<file path="src/rtl/cmp_pkg.sv">
// Shared definitions for the comparator arbiter slice.
// Contents:
//   state_t        - arbiter FSM encoding (IDLE / EXEC / RESP)
//   OP_EQ..OP_MAX  - 2-bit opcode constants understood by cmp_unit
package cmp_pkg;

  typedef enum logic [1:0] {
    ST_IDLE = 2'd0,
    ST_EXEC = 2'd1,
    ST_RESP = 2'd2
  } state_t;

  localparam logic [1:0] OP_EQ  = 2'b00;
  localparam logic [1:0] OP_GT  = 2'b01;
  localparam logic [1:0] OP_LT  = 2'b10;
  localparam logic [1:0] OP_MAX = 2'b11;

endpackage

</file>
<file path="src/rtl/cmp_unit.sv">
// Purely combinational 4-bit unsigned compare/max unit.
// Ports:
//   op  [1:0] in  - operation (OP_EQ, OP_GT, OP_LT, OP_MAX)
//   x   [3:0] in  - operand x
//   y   [3:0] in  - operand y
//   res [3:0] out - flag in bit 0 for compares, larger operand for MAX
module cmp_unit
  import cmp_pkg::*;
(
  input  logic [1:0] op,
  input  logic [3:0] x,
  input  logic [3:0] y,
  output logic [3:0] res
);

  always_comb begin
    res = 4'b0;
    case (op)
      OP_EQ:   res = {3'b0, (x == y)};
      OP_GT:   res = {3'b0, (x > y)};
      OP_LT:   res = {3'b0, (x < y)};
      // Ties resolve to x.
      default: res = (y > x) ? y : x;
    endcase
  end

endmodule

</file>
<file path="src/rtl/cmp_arbiter.sv">
// Two-requester arbiter in front of a single shared comparator.
// One op is in flight at a time: IDLE (grant/accept) -> EXEC (compute into
// result register) -> RESP (hold result for the owner until it is taken).
// Ports:
//   clk, reset                     - clock, synchronous active-high reset
//   reqN_valid/op/x/y, reqN_ready  - request channel N (ready = accepted now)
//   rspN_valid/data, rspN_ready    - response channel N (owner only)
//   busy                           - an op is in flight
//   op_count [7:0]                 - completed ops, wraps 255 -> 0
module cmp_arbiter
  import cmp_pkg::*;
(
  input  logic       clk,
  input  logic       reset,
  input  logic       req0_valid,
  input  logic [1:0] req0_op,
  input  logic [3:0] req0_x,
  input  logic [3:0] req0_y,
  output logic       req0_ready,
  input  logic       req1_valid,
  input  logic [1:0] req1_op,
  input  logic [3:0] req1_x,
  input  logic [3:0] req1_y,
  output logic       req1_ready,
  output logic       rsp0_valid,
  output logic [3:0] rsp0_data,
  input  logic       rsp0_ready,
  output logic       rsp1_valid,
  output logic [3:0] rsp1_data,
  input  logic       rsp1_ready,
  output logic       busy,
  output logic [7:0] op_count
);

  state_t     state_reg, state_next;
  logic       prio_reg;
  logic       owner_reg;
  logic [1:0] op_reg;
  logic [3:0] x_reg, y_reg;
  logic [3:0] result_reg;
  logic [7:0] op_count_reg;

  logic       any_valid;
  logic       grant_id;
  logic       owner_rsp_ready;
  logic [3:0] cmp_res;
  logic       in_idle, in_resp;
  logic [1:0] req_ready_vec, rsp_valid_vec;

  // Only a contested cycle consults prio; a lone requester always wins.
  assign any_valid       = req0_valid | req1_valid;
  assign grant_id        = (req0_valid & req1_valid) ? prio_reg : req1_valid;
  assign owner_rsp_ready = owner_reg ? rsp1_ready : rsp0_ready;

  cmp_unit u_cmp (
    .op  (op_reg),
    .x   (x_reg),
    .y   (y_reg),
    .res (cmp_res)
  );

  // State register
  always_ff @(posedge clk) begin
    if (reset) state_reg <= ST_IDLE;
    else       state_reg <= state_next;
  end

  // Next-state logic
  always_comb begin
    state_next = state_reg;
    case (state_reg)
      ST_IDLE: if (any_valid) state_next = ST_EXEC;
      ST_EXEC: state_next = ST_RESP;
      ST_RESP: if (owner_rsp_ready) state_next = ST_IDLE;
      default: state_next = ST_IDLE;
    endcase
  end

  // Output decode. Ready is masked during reset so a requester never sees an
  // acceptance that the reset is about to discard.
  always_comb begin
    in_idle = (state_reg == ST_IDLE) & ~reset;
    in_resp = (state_reg == ST_RESP);
    busy    = (state_reg != ST_IDLE);
  end

  genvar gi;
  generate
    for (gi = 0; gi < 2; gi++) begin : g_chan
      assign req_ready_vec[gi] = in_idle & any_valid & (grant_id == gi[0]);
      assign rsp_valid_vec[gi] = in_resp & (owner_reg == gi[0]);
    end
  endgenerate

  assign req0_ready = req_ready_vec[0];
  assign req1_ready = req_ready_vec[1];
  assign rsp0_valid = rsp_valid_vec[0];
  assign rsp1_valid = rsp_valid_vec[1];
  assign rsp0_data  = rsp_valid_vec[0] ? result_reg : 4'b0;
  assign rsp1_data  = rsp_valid_vec[1] ? result_reg : 4'b0;
  assign op_count   = op_count_reg;

  // Datapath: operand capture on accept, result capture in EXEC, bookkeeping
  // on completion.
  always_ff @(posedge clk) begin
    if (reset) begin
      prio_reg     <= 1'b0;
      owner_reg    <= 1'b0;
      op_reg       <= 2'b0;
      x_reg        <= 4'b0;
      y_reg        <= 4'b0;
      result_reg   <= 4'b0;
      op_count_reg <= 8'd0;
    end else begin
      case (state_reg)
        ST_IDLE: if (any_valid) begin
          owner_reg <= grant_id;
          op_reg    <= grant_id ? req1_op : req0_op;
          x_reg     <= grant_id ? req1_x  : req0_x;
          y_reg     <= grant_id ? req1_y  : req0_y;
        end
        ST_EXEC: result_reg <= cmp_res;
        ST_RESP: if (owner_rsp_ready) begin
          prio_reg     <= ~owner_reg;
          op_count_reg <= op_count_reg + 8'd1;
        end
        default: ;
      endcase
    end
  end

endmodule

</file>
<file path="config.mk">
export PLATFORM = ihp-sg13g2
export DESIGN_NAME = cmp_arbiter
export DESIGN_NICKNAME = d
export VERILOG_FILES = /design/src/rtl/cmp_pkg.sv /design/src/rtl/cmp_unit.sv /design/src/rtl/cmp_arbiter.sv
export SDC_FILE = /design/constraint.sdc
export NUM_CORES = 1
export LEC_CHECK = 0
export BUFFER_PORTS_ARGS = -buffer_cell sg13g2_buf_1
export CAP_MARGIN = 20
export CORE_ASPECT_RATIO = 0.5
export CORE_UTILIZATION = 35
export CTS_CLUSTER_DIAMETER = 80
export CTS_CLUSTER_SIZE = 5
export DETAILED_ROUTE_END_ITERATION = 6
export SLEW_MARGIN = 40
export SYNTH_ARGS = -nofsm -noshare
export SYNTH_HDL_FRONTEND = slang
export SYNTH_SLANG_ARGS = --single-unit
</file>
<file path="constraint.sdc">
create_clock -name clk -period 2.06 [get_ports clk]
set_input_delay 0.412 -clock clk [delete_from_list [all_inputs] [get_ports clk]]
set_output_delay 0.412 -clock clk [all_outputs]
set_load 0.005 [all_outputs]
</file>
==> results of run 1 <==
how the worst max path moves through the flow:
| stage | from | endpoint | slack (ps) |
|---|---|---|---|
| 3_3_place_gp | req0_valid | x_reg[3] | 630 |
| 6_report | req0_valid | req0_ready | 650 |
| 3_5_place_dp | req0_valid | op_reg[1] | 590 |
| 5_1_grt | state_reg[0] | req0_ready | 540 |
| 2_1_floorplan | req0_valid | req0_ready | 730 |
| 4_1_cts | state_reg[0] | req1_ready | 620 |
cells by family (layout without fill, tap and decap cells):
group,count (synthesis),count (layout)
multiplexers,12,12
other,1,26
AND/OR/NAND/NOR,98,98
XOR/XNOR,12,12
flip-flops,26,26
buffers and inverters,14,71
AO/OA/AOI/OAI,19,19
stage by stage:
stage	hold WS, ps	worst slack [ps]	utilization [%]
5_1_grt	341	537	44.8
3_3_place_gp	297	635	43.7
3_5_place_dp	302	592	43.7
6_report	310	655	44.8
4_1_cts	316	622	44.8
2_1_floorplan	281	727	-
power groups by stage:
stage	Combinational (mW)	Sequential [mW]	Clock, mW
floorplan	0.124	0.749	0
global placement	0.157	0.756	0
detailed placement	0.160	0.757	0
CTS	0.160	0.746	0.218
global route	0.183	0.750	0.237
finish	0.159	0.746	0.204
layer usage:
metal / track usage [%] / routed length (µm) / vias to the layer above
Metal1: - / - / 763
Metal2: 11.6 / 2780 / 522
Metal3: 7.61 / 2260 / 6
Metal4: 0 / 28 / 0
Metal5: 0 / 0 / -
area by class of cell:
class	count	area, µm²
multi-input combinational	141	1410
timing repair buffer	56	406
sequential	26	1270
tie	26	189
fill	482	4200
inverter	8	43.5
clock inverter	2	10.9
clock buffer	5	72.6
worst register-to-register path: cells and delay by family (launching register included):
family	cells	stage delay, ps
buf+inv	1	150
flops	1	200
simple gates	4	580
xor+xnor	1	120
cell usage in the layout, fill, tap and decap left out, types with 4 or more instances in the layout:
cell type / n
a21oi_1: 12
and2_1: 14
buf_1: 56
buf_4: 5
dfrbpq_1: 26
inv_1: 10
mux2_1: 12
nand2_1: 9
nand3_1: 4
nor2_1: 36
nor2b_1: 5
nor3_1: 16
o21ai_1: 5
tiehi: 26
xor2_1: 10
==> summary.txt, run 1 <==
Yosys
  • Top-area cell type share of the netlist area: 45.5%
  • Number of synthesized register bits: 26
  • Most frequent cells after synthesis: nor2_1, dfrbpq_1, nor3_1, and2_1
  • Main combinational cell family by area after synthesis: simple AND/OR/NAND/NOR gates
  • Mux cell area share after synthesis: 7.78%
  • Post-synthesis xor/xnor area fraction: 6.23%
  • Syn_area_per_cell: 15.4 µm²
  • Synth unique cells: 26
  • Compound-Gate Fraction of Synth Area: 6.42%
  • Dominant cell type by area after synthesis: dfrbpq_1
  • Cell area after synthesis: 0.00280 mm²
  • Sequential cell area fraction in the yosys report: 45.5%
  • Most used DFF post-synth: dfrbpq_1
  • Warnings from Yosys: 1
  • Most frequent cell after synthesis: nor2_1
  • Mapped Cells: 182
  • Simple-gate area share of the yosys netlist: 30.1%
  • Area contributors post-synth: dfrbpq_1, nor2_1, mux2_1, nor3_1, xor2_1

Pwr
  • Switching part of the total power: 19.6%
  • Register share of total power: 67.2%
  • Combinational share of power: 14.4%
  • Power Total: 1.11 mW
  • Total internal power: 0.893 mW
  • Maximum VDD drop: 5.58 mV
  • Power Dens Cells: 326 mW/mm²
  • Leak: 271 nW
  • Switching Power: 0.217 mW
  • Clock Power Share: 18.4%

Final layout
  • Layout cell share with drive strength beyond 1: 3.03%
  • Fin cells: 264
  • Area delta synth->final: 21.9%
  • Design Area, Final: 0.00341 mm²
  • N_diodes: 0
  • Largest register FFs: 8
  • Final nets: 290

Clocking
  • Worst-path clk slew: 50 ps
  • CTS sink cnt: 26
  • CTS root buf: buf_4
  • CTS resizes: 0
  • # hold bufs at CTS: 0
  • Clock latency on the worst-skew pair: 190 ps
  • CTS tree: done
  • Post-CTS setup buffer count: 0
  • CTS buffer count: 5
  • Clock tree buffer depth: 2
  • CTS HTree Levels: 2

Global routing
  • First-pass GRT wire length: 8500 µm
  • Initial antenna violation count: 0
  • Largest net degree at the start of global routing: 9
  • Gr ovfl total: 0
  • Number of global-route vias before repair: 1435
  • Global-route usage over all layers: 4.67%

Outcome
  • Outcome: finished clean

Timing
  • Final TNS setup: 0 ps
  • Unrepaired setup endpoints after global routing: false
  • Fin crit share: 68.2%
  • Pins Over Slew Limit: 0
  • Final Setup Violations: 0
  • FMAX: 712 MHz
  • Worst Skew: 1.44 ps
  • Final hold vios: 0
  • Max-fanout violation count: 0
  • Relative slew slack: 87.9%
  • Worst Tran Pin Value: 304 ps
  • Final min period: 1410 ps

Setup path
  • CP max FO: 6
  • Worst reg-to-reg path cell count: 6
  • Crit path kind: input pin to primary output
  • RR Endpoint: op_count[7]
  • R2r setup slk: 900 ps
  • Crit path cell chain: buf_1, inv_1, o21ai_1, and2_1, buf_1
  • Worst r2r src: state_reg[1]
  • WP data arrival: 990 ps
  • Crit. path cell count: 5
  • Crit path max-delay family: compound AO/OA/AOI/OAI gates
  • WP buf/inv: 3
  • CP required: 1650 ps
  • Critical Path Start Type: input pin
  • Slowest-stage cell, CP: o21ai_1
  • Cell mode on critical path: buf_1
  • CP Capture Type: primary output
  • Critical Path Max Stage Delay: 260 ps

Worst hold path
  • Hold depth: 2
  • Hold_sp: result_reg[1]
  • Hold Path Sink: result_reg[1]
  • Hold Path Class: register to register

Place
  • GP Congestion: 0.503
  • Placed Area: 0.00333 mm²
  • Placed cell count: 257
  • Port-buffer cells: 46
  • Hpwl dp: 4180 µm

Routing
  • Detail Route Antenna Nets: 0
  • Post-DR wirelength/cell: 19.2 µm
  • Post-DR vias/cell: 4.89
  • Post-Route WL: 5060 µm
  • Total number of vias: 1291
  • Drt pass-1 iters: 4
  • Drt drc: 0
  • 1st-iter DRT viols: 59

Flow run
  • Max-cap violation count: 0

Floorplanning
  • Die X: 161 µm
  • # IOs: 47
  • CORE AREA: 0.00761 mm²
  • Initial Util: 36.8%
  • Die ar.: 0.0159 mm²
  • Die Ht: 98.2 µm
  • N_taps: 0
  • FP Rows: 16
Note: power is estimated with default switching activity, not from simulation.
==> run 2, diff against run 1 <==
- ABC_AREA: default -> 1
- clock period: 2.06 -> 1.3 ns (I/O delays scaled with it)
==> summary.txt, run 2 <==
Place
  • Hpwl dp: 4400 µm
  • Placed cell count: 275
  • Port-buffer cells: 46
  • GP Congestion: 0.493
  • Placed Area: 0.00327 mm²

Yosys
  • Mapped Cells: 199
  • Syn_area_per_cell: 13.6 µm²
  • Cell area after synthesis: 0.00271 mm²
  • Synth unique cells: 21
  • Number of synthesized register bits: 26
  • Warnings from Yosys: 1
  • Most frequent cells after synthesis: inv_1, nand2_1, nor2_1, dfrbpq_1, a21oi_1
  • Dominant cell type by area after synthesis: dfrbpq_1
  • Area contributors post-synth: dfrbpq_1, nand2_1, nor2_1, a21oi_1, inv_1
  • Sequential cell area fraction in the yosys report: 47.0%
  • Top-area cell type share of the netlist area: 47.0%
  • Most used DFF post-synth: dfrbpq_1

Timing
  • Final hold vios: 0
  • FMAX: 855 MHz
  • Final min period: 1170 ps
  • Relative slew slack: 90.1%
  • Unrepaired setup endpoints after global routing: false
  • Worst Skew: 6.85 ps
  • Worst Tran Pin Value: 247 ps
  • Final TNS setup: 0 ps
  • Final Setup Violations: 0
  • Max-fanout violation count: 0
  • Pins Over Slew Limit: 0
  • Fin crit share: 89.9%

Setup path
  • Crit path launch: state_reg[1]
  • RR Endpoint: result_reg[0]
  • WP buf/inv: 4
  • CP max FO: 4
  • Critical Path Start Type: register
  • Crit path cell chain: inv_1, nor2_2, inv_1, nor2_1, inv_1, nor2_1, buf_1
  • CP required: 1040 ps
  • CP Capture Type: primary output
  • Critical Path Max Stage Delay: 190 ps
  • Worst reg-to-reg path cell count: 8
  • Crit path kind: register to primary output
  • WP data arrival: 910 ps
  • Slowest-stage cell, CP: dfrbpq_1
  • Worst r2r src: y_reg[3]
  • Crit path max-delay family: buffers and inverters
  • R2r setup slk: 190 ps
  • Cell mode on critical path: inv_1

Floorplanning
  • Initial Util: 36.2%
  • FP Rows: 16
  • CORE AREA: 0.00749 mm²
  • Die ar.: 0.0155 mm²
  • Die Ht: 97.3 µm
  • N_taps: 0
  • Die X: 160 µm
  • # IOs: 47

Pwr
  • Power Total: 1.74 mW
  • Leak: 263 nW
  • Power Dens Cells: 517 mW/mm²
  • Maximum VDD drop: 4.24 mV

Routing
  • Wl on Metal2: 3120 µm
  • Total number of vias: 1390
  • Post-DR vias/cell: 4.93
  • Post-Route WL: 5330 µm
  • Metal4 WL: 70 µm
  • Detail Route Antenna Nets: 0
  • Post-DR wirelength/cell: 18.9 µm
  • Drt pass-1 iters: 4
  • Drt drc: 0
  • 1st-iter DRT viols: 58
  • WL Metal3: 2140 µm

Final layout
  • Fin cells: 282
  • Area delta synth->final: 24.1%
  • Largest register FFs: 8
  • Final nets: 308
  • Design Area, Final: 0.00337 mm²
  • Commonest non-fill, non-tap cell in the layout: buf_1
  • Layout cell share with drive strength beyond 1: 6.38%
  • Fillcell total: 488
  • Commonest non-fill, non-tap cells in the layout: buf_1, inv_1, nand2_1
  • N_diodes: 0

Outcome
  • Outcome: finished clean

Global routing
  • Initial antenna violation count: 0
  • Global-route usage over all layers: 4.96%
  • Gr ovfl total: 0
  • Number of global-route vias before repair: 1456
  • Largest net degree at the start of global routing: 9
  • First-pass GRT wire length: 8900 µm

Clocking
  • Post-CTS setup buffer count: 0
  • Clock tree buffer depth: 2
  • CTS sink cnt: 26
  • CTS root buf: buf_4
  • CTS tree: done
  • CTS buffer count: 5
  • Worst-path clk slew: 50 ps
  • Clock latency on the worst-skew pair: 190 ps
  • CTS HTree Levels: 2

Flow run
  • Max-cap violation count: 0

Worst hold path
  • Hold Path Sink: y_reg[1]
  • Hold_sp: req0_y[1]
  • Hold Path Class: input pin to register
  • Hold depth: 3
==> run 2: cell types whose count changed after synthesis, sizes merged, moves of 3 or more <==
cell	before	now
nand3	4	8
mux2	12	0
inv	8	35
and2	14	0
nand2	9	36
xor2	10	4
nand4	3	0
a21oi	12	22
nor2b	6	3
nor2	36	30
a221oi	0	10
nor3	16	7
==> run 2: repair_timing <==
item                                    4_1_cts  5_1_grt
resized for setup                             0        6
hold buffers                                  0        0
endpoints found under the setup margin        0        6
==> run 2: per-stage QoR <==
step	util (%)	hold WS, ps	setup WS [ps]
final	44.9	242	131
after global routing	44.9	236	14.4
after CTS	44.7	234	92.6
after detailed placement	43.6	299	108
after global placement	43.6	300	133
after floorplan	-	280	267
==> run 2: where the power goes <==
group	switching, mW	internal [mW]
Clock	0.173	0.147
Sequential	0.0255	1.14
Combinational	0.157	0.0950
Total	0.355	1.38
==> run 2: worst max-delay path by stage <==
| stage | to | slack, ps | cells after the start |
|---|---|---|---|
| 2_1_floorplan | op_count[5] | 270 | 8 |
| 3_3_place_gp | op_count[5] | 130 | 9 |
| 3_5_place_dp | op_count[5] | 110 | 9 |
| 4_1_cts | rsp0_data[3] | 90 | 7 |
| 5_1_grt | rsp1_data[3] | 10 | 7 |
| 6_report | rsp1_data[2] | 130 | 7 |
==> run 2: layer usage <==
layer | vias to the layer above | GRT usage, % | part of all wire, %
Metal2 | 571 | 13.4 | 59
Metal1 | 798 | - | -
Metal4 | 0 | 0 | 1.3
Metal5 | - | 0 | 0
Metal3 | 21 | 7.35 | 40
==> run 2: worst reg2reg max path, stage delays in order (launching register included) <==
cell,delay (ps)
dfrbpq_1,220
xnor2_1,130
a21oi_1,90
nand3_1,210
inv_1,110
nand2_1,70
nand2_1,40
nor2b_1,90
nor2b_1,30
==> run 2: logic make-up (layout without fill, tap and decap cells) <==
family                    Yosys count  after routing  synth area share, %
and+or+nand+nor                    86             86                 25.4
DFF                                26             26                 47.0
xor gates and xnor gates            8              8                 4.28
buffers and inverters              42            100                 8.96
AOI/OAI and AO/OA                  36             36                 14.2
other                               1             26                0.268
==> run 2: area by class of cell <==
class,instances,area (µm²),area share [%]
Multi-Input combinational cell,130,1200,35.6
Sequential cell,26,1280,37.9
Inverter,35,194,5.77
Clock inverter,2,10.9,0.323
Tie cell,26,189,5.61
Clock buffer,5,72.6,2.16
Timing Repair Buffer,58,425,12.6
==> run 3, diff against run 2 <==
- clock period: 1.3 -> 0.95 ns (I/O delays scaled with it)
==> summary.txt, run 3 (same netlist as run 2, synthesis figures left out) <==
Pwr
  • Switching part of the total power: 21.1%
  • Leak: 232 nW
  • Total internal power: 2.02 mW
  • Switching Power: 0.541 mW
  • Power Dens Cells: 628 mW/mm²
  • Register share of total power: 62.5%
  • Clock Power Share: 17.2%
  • Combinational share of power: 20.3%
  • Maximum VDD drop: 9.28 mV

Timing
  • Final hold vios: 0
  • FMAX: 939 MHz
  • Final min period: 1070 ps
  • Max-fanout violation count: 0
  • Final Setup Violations: 19
  • Worst Skew: 5.18 ps
  • Fin crit share: 112%
  • Final worst slack: -115 ps
  • Final TNS setup: -1390 ps
  • Pins Over Slew Limit: 0
  • Unrepaired setup endpoints after global routing: true
  • Relative slew slack: 91.7%
  • Hold WS: 177 ps
  • Worst Tran Pin Value: 208 ps

Place
  • Hpwl dp: 4580 µm
  • Placed Area: 0.00358 mm²
  • GP Congestion: 0.490
  • Port-buffer cells: 46
  • DP Worst Slack: -166 ps

Clocking
  • CTS buffer count: 5
  • CTS sink cnt: 26
  • Worst-path clk slew: 50 ps
  • CTS root buf: buf_4
  • CTS HTree Levels: 2
  • Clock tree buffer depth: 2
  • Clock latency on the worst-skew pair: 190 ps
  • CTS tree: done
  • # hold bufs at CTS: 0

Routing
  • 1st-iter DRT viols: 72
  • Post-Route WL: 5930 µm
  • Drt drc: 0
  • Post-DR wirelength/cell: 17.9 µm
  • Post-DR vias/cell: 4.62
  • Detail Route Antenna Nets: 0
  • Total number of vias: 1530
  • Drt pass-1 iters: 4

Global routing
  • Global-route usage over all layers: 5.39%
  • Largest net degree at the start of global routing: 9
  • Initial antenna violation count: 0
  • Number of global-route vias before repair: 1617
  • Gr ovfl total: 0
  • First-pass GRT wire length: 9710 µm

Floorplanning
  • N_taps: 0
  • FP Rows: 16
  • CORE AREA: 0.00749 mm²
  • Die X: 160 µm
  • Die ar.: 0.0155 mm²
  • # IOs: 47
  • Initial Util: 36.2%
  • Die Ht: 97.3 µm

Setup path
  • Crit path kind: register to register
  • CP Capture Type: register
  • CP max FO: 3
  • CP required: 1030 ps
  • Critical Path Start Type: register
  • WP data arrival: 1140 ps

Worst hold path
  • Hold Path Class: input pin to register

Outcome
  • Outcome: complete, but fails checks
  • Violated checks: setup timing

Final layout
  • Utilization after layout: 54.5%
  • Design Area, Final: 0.00408 mm²
  • Area delta synth->final: 50.5%
  • Final nets: 357
  • Fillcell total: 438
  • Commonest non-fill, non-tap cells in the layout: buf_1, inv_1, nand2_1, tiehi, buf_2
  • Largest register FFs: 8
  • Layout cell share with drive strength beyond 1: 27.2%
  • N_diodes: 0
  • Commonest non-fill, non-tap cell in the layout: buf_1

Flow run
  • Max-cap violation count: 0
[run 3: final cells by class]
| cell class | instances | area [µm²] | share of cell area, % |
|---|---|---|---|
| Clock inverter | 2 | 10.9 | 0.267 |
| Inverter | 35 | 230 | 5.64 |
| Clock buffer | 5 | 72.6 | 1.78 |
| Tie cell | 26 | 189 | 4.62 |
| Timing Repair Buffer | 107 | 953 | 23.3 |
| Multi-Input combinational cell | 130 | 1340 | 32.8 |
| Sequential cell | 26 | 1290 | 31.5 |
[run 3: worst paths after layout]
path | end | startpoint | cells past startpoint | slack, ps
hold reg to reg | result_reg[2] | result_reg[2] | 2 | 310
setup / recovery | op_count[5] | state_reg[1] | 9 | -120
hold / removal | x_reg[2] | req0_x[2] | 3 | 180
setup reg to reg | op_count[5] | state_reg[1] | 9 | -120
[run 3: critical path: stages (launching register included)]
cell      delay [ps]
dfrbpq_2         210
inv_4             30
nor2_2            70
buf_2             90
nand2_2           80
nor3_2           110
nand2_2           90
nor3_2           110
xnor2_1          110
nor2_1            40
[run 3: power by group through the flow]
stage,Sequential [mW],Clock [mW],Combinational (mW)
after floorplan,1.61,0,0.237
after global placement,1.61,0,0.404
after detailed placement,1.61,0,0.413
after CTS,1.60,0.465,0.459
after global routing,1.61,0.502,0.582
final,1.60,0.441,0.520
[run 3: metrics by stage]
step | power [mW] | instances
CTS | 2.53 | 331
detailed placement | 2.03 | 309
global route | 2.69 | 331
finish | 2.56 | 331
global placement | 2.02 | 309
floorplan | 1.85 | 224
[run 3: repair_timing]
item	4_1_cts	5_1_grt
pin swaps	10	11
resized for setup	43	41
setup buffers	16	6
setup endpoints to repair	18	34
[run 3: layer usage]
| layer | track usage (%) | vias up | wire length (µm) | part of all wire (%) |
|---|---|---|---|---|
| Metal1 | - | 895 | - | - |
| Metal4 | 0 | 0 | 99 | 1.7 |
| Metal3 | 7.41 | 17 | 2130 | 36 |
| Metal2 | 15.3 | 618 | 3700 | 62 |
| Metal5 | 0 | - | 0 | 0 |
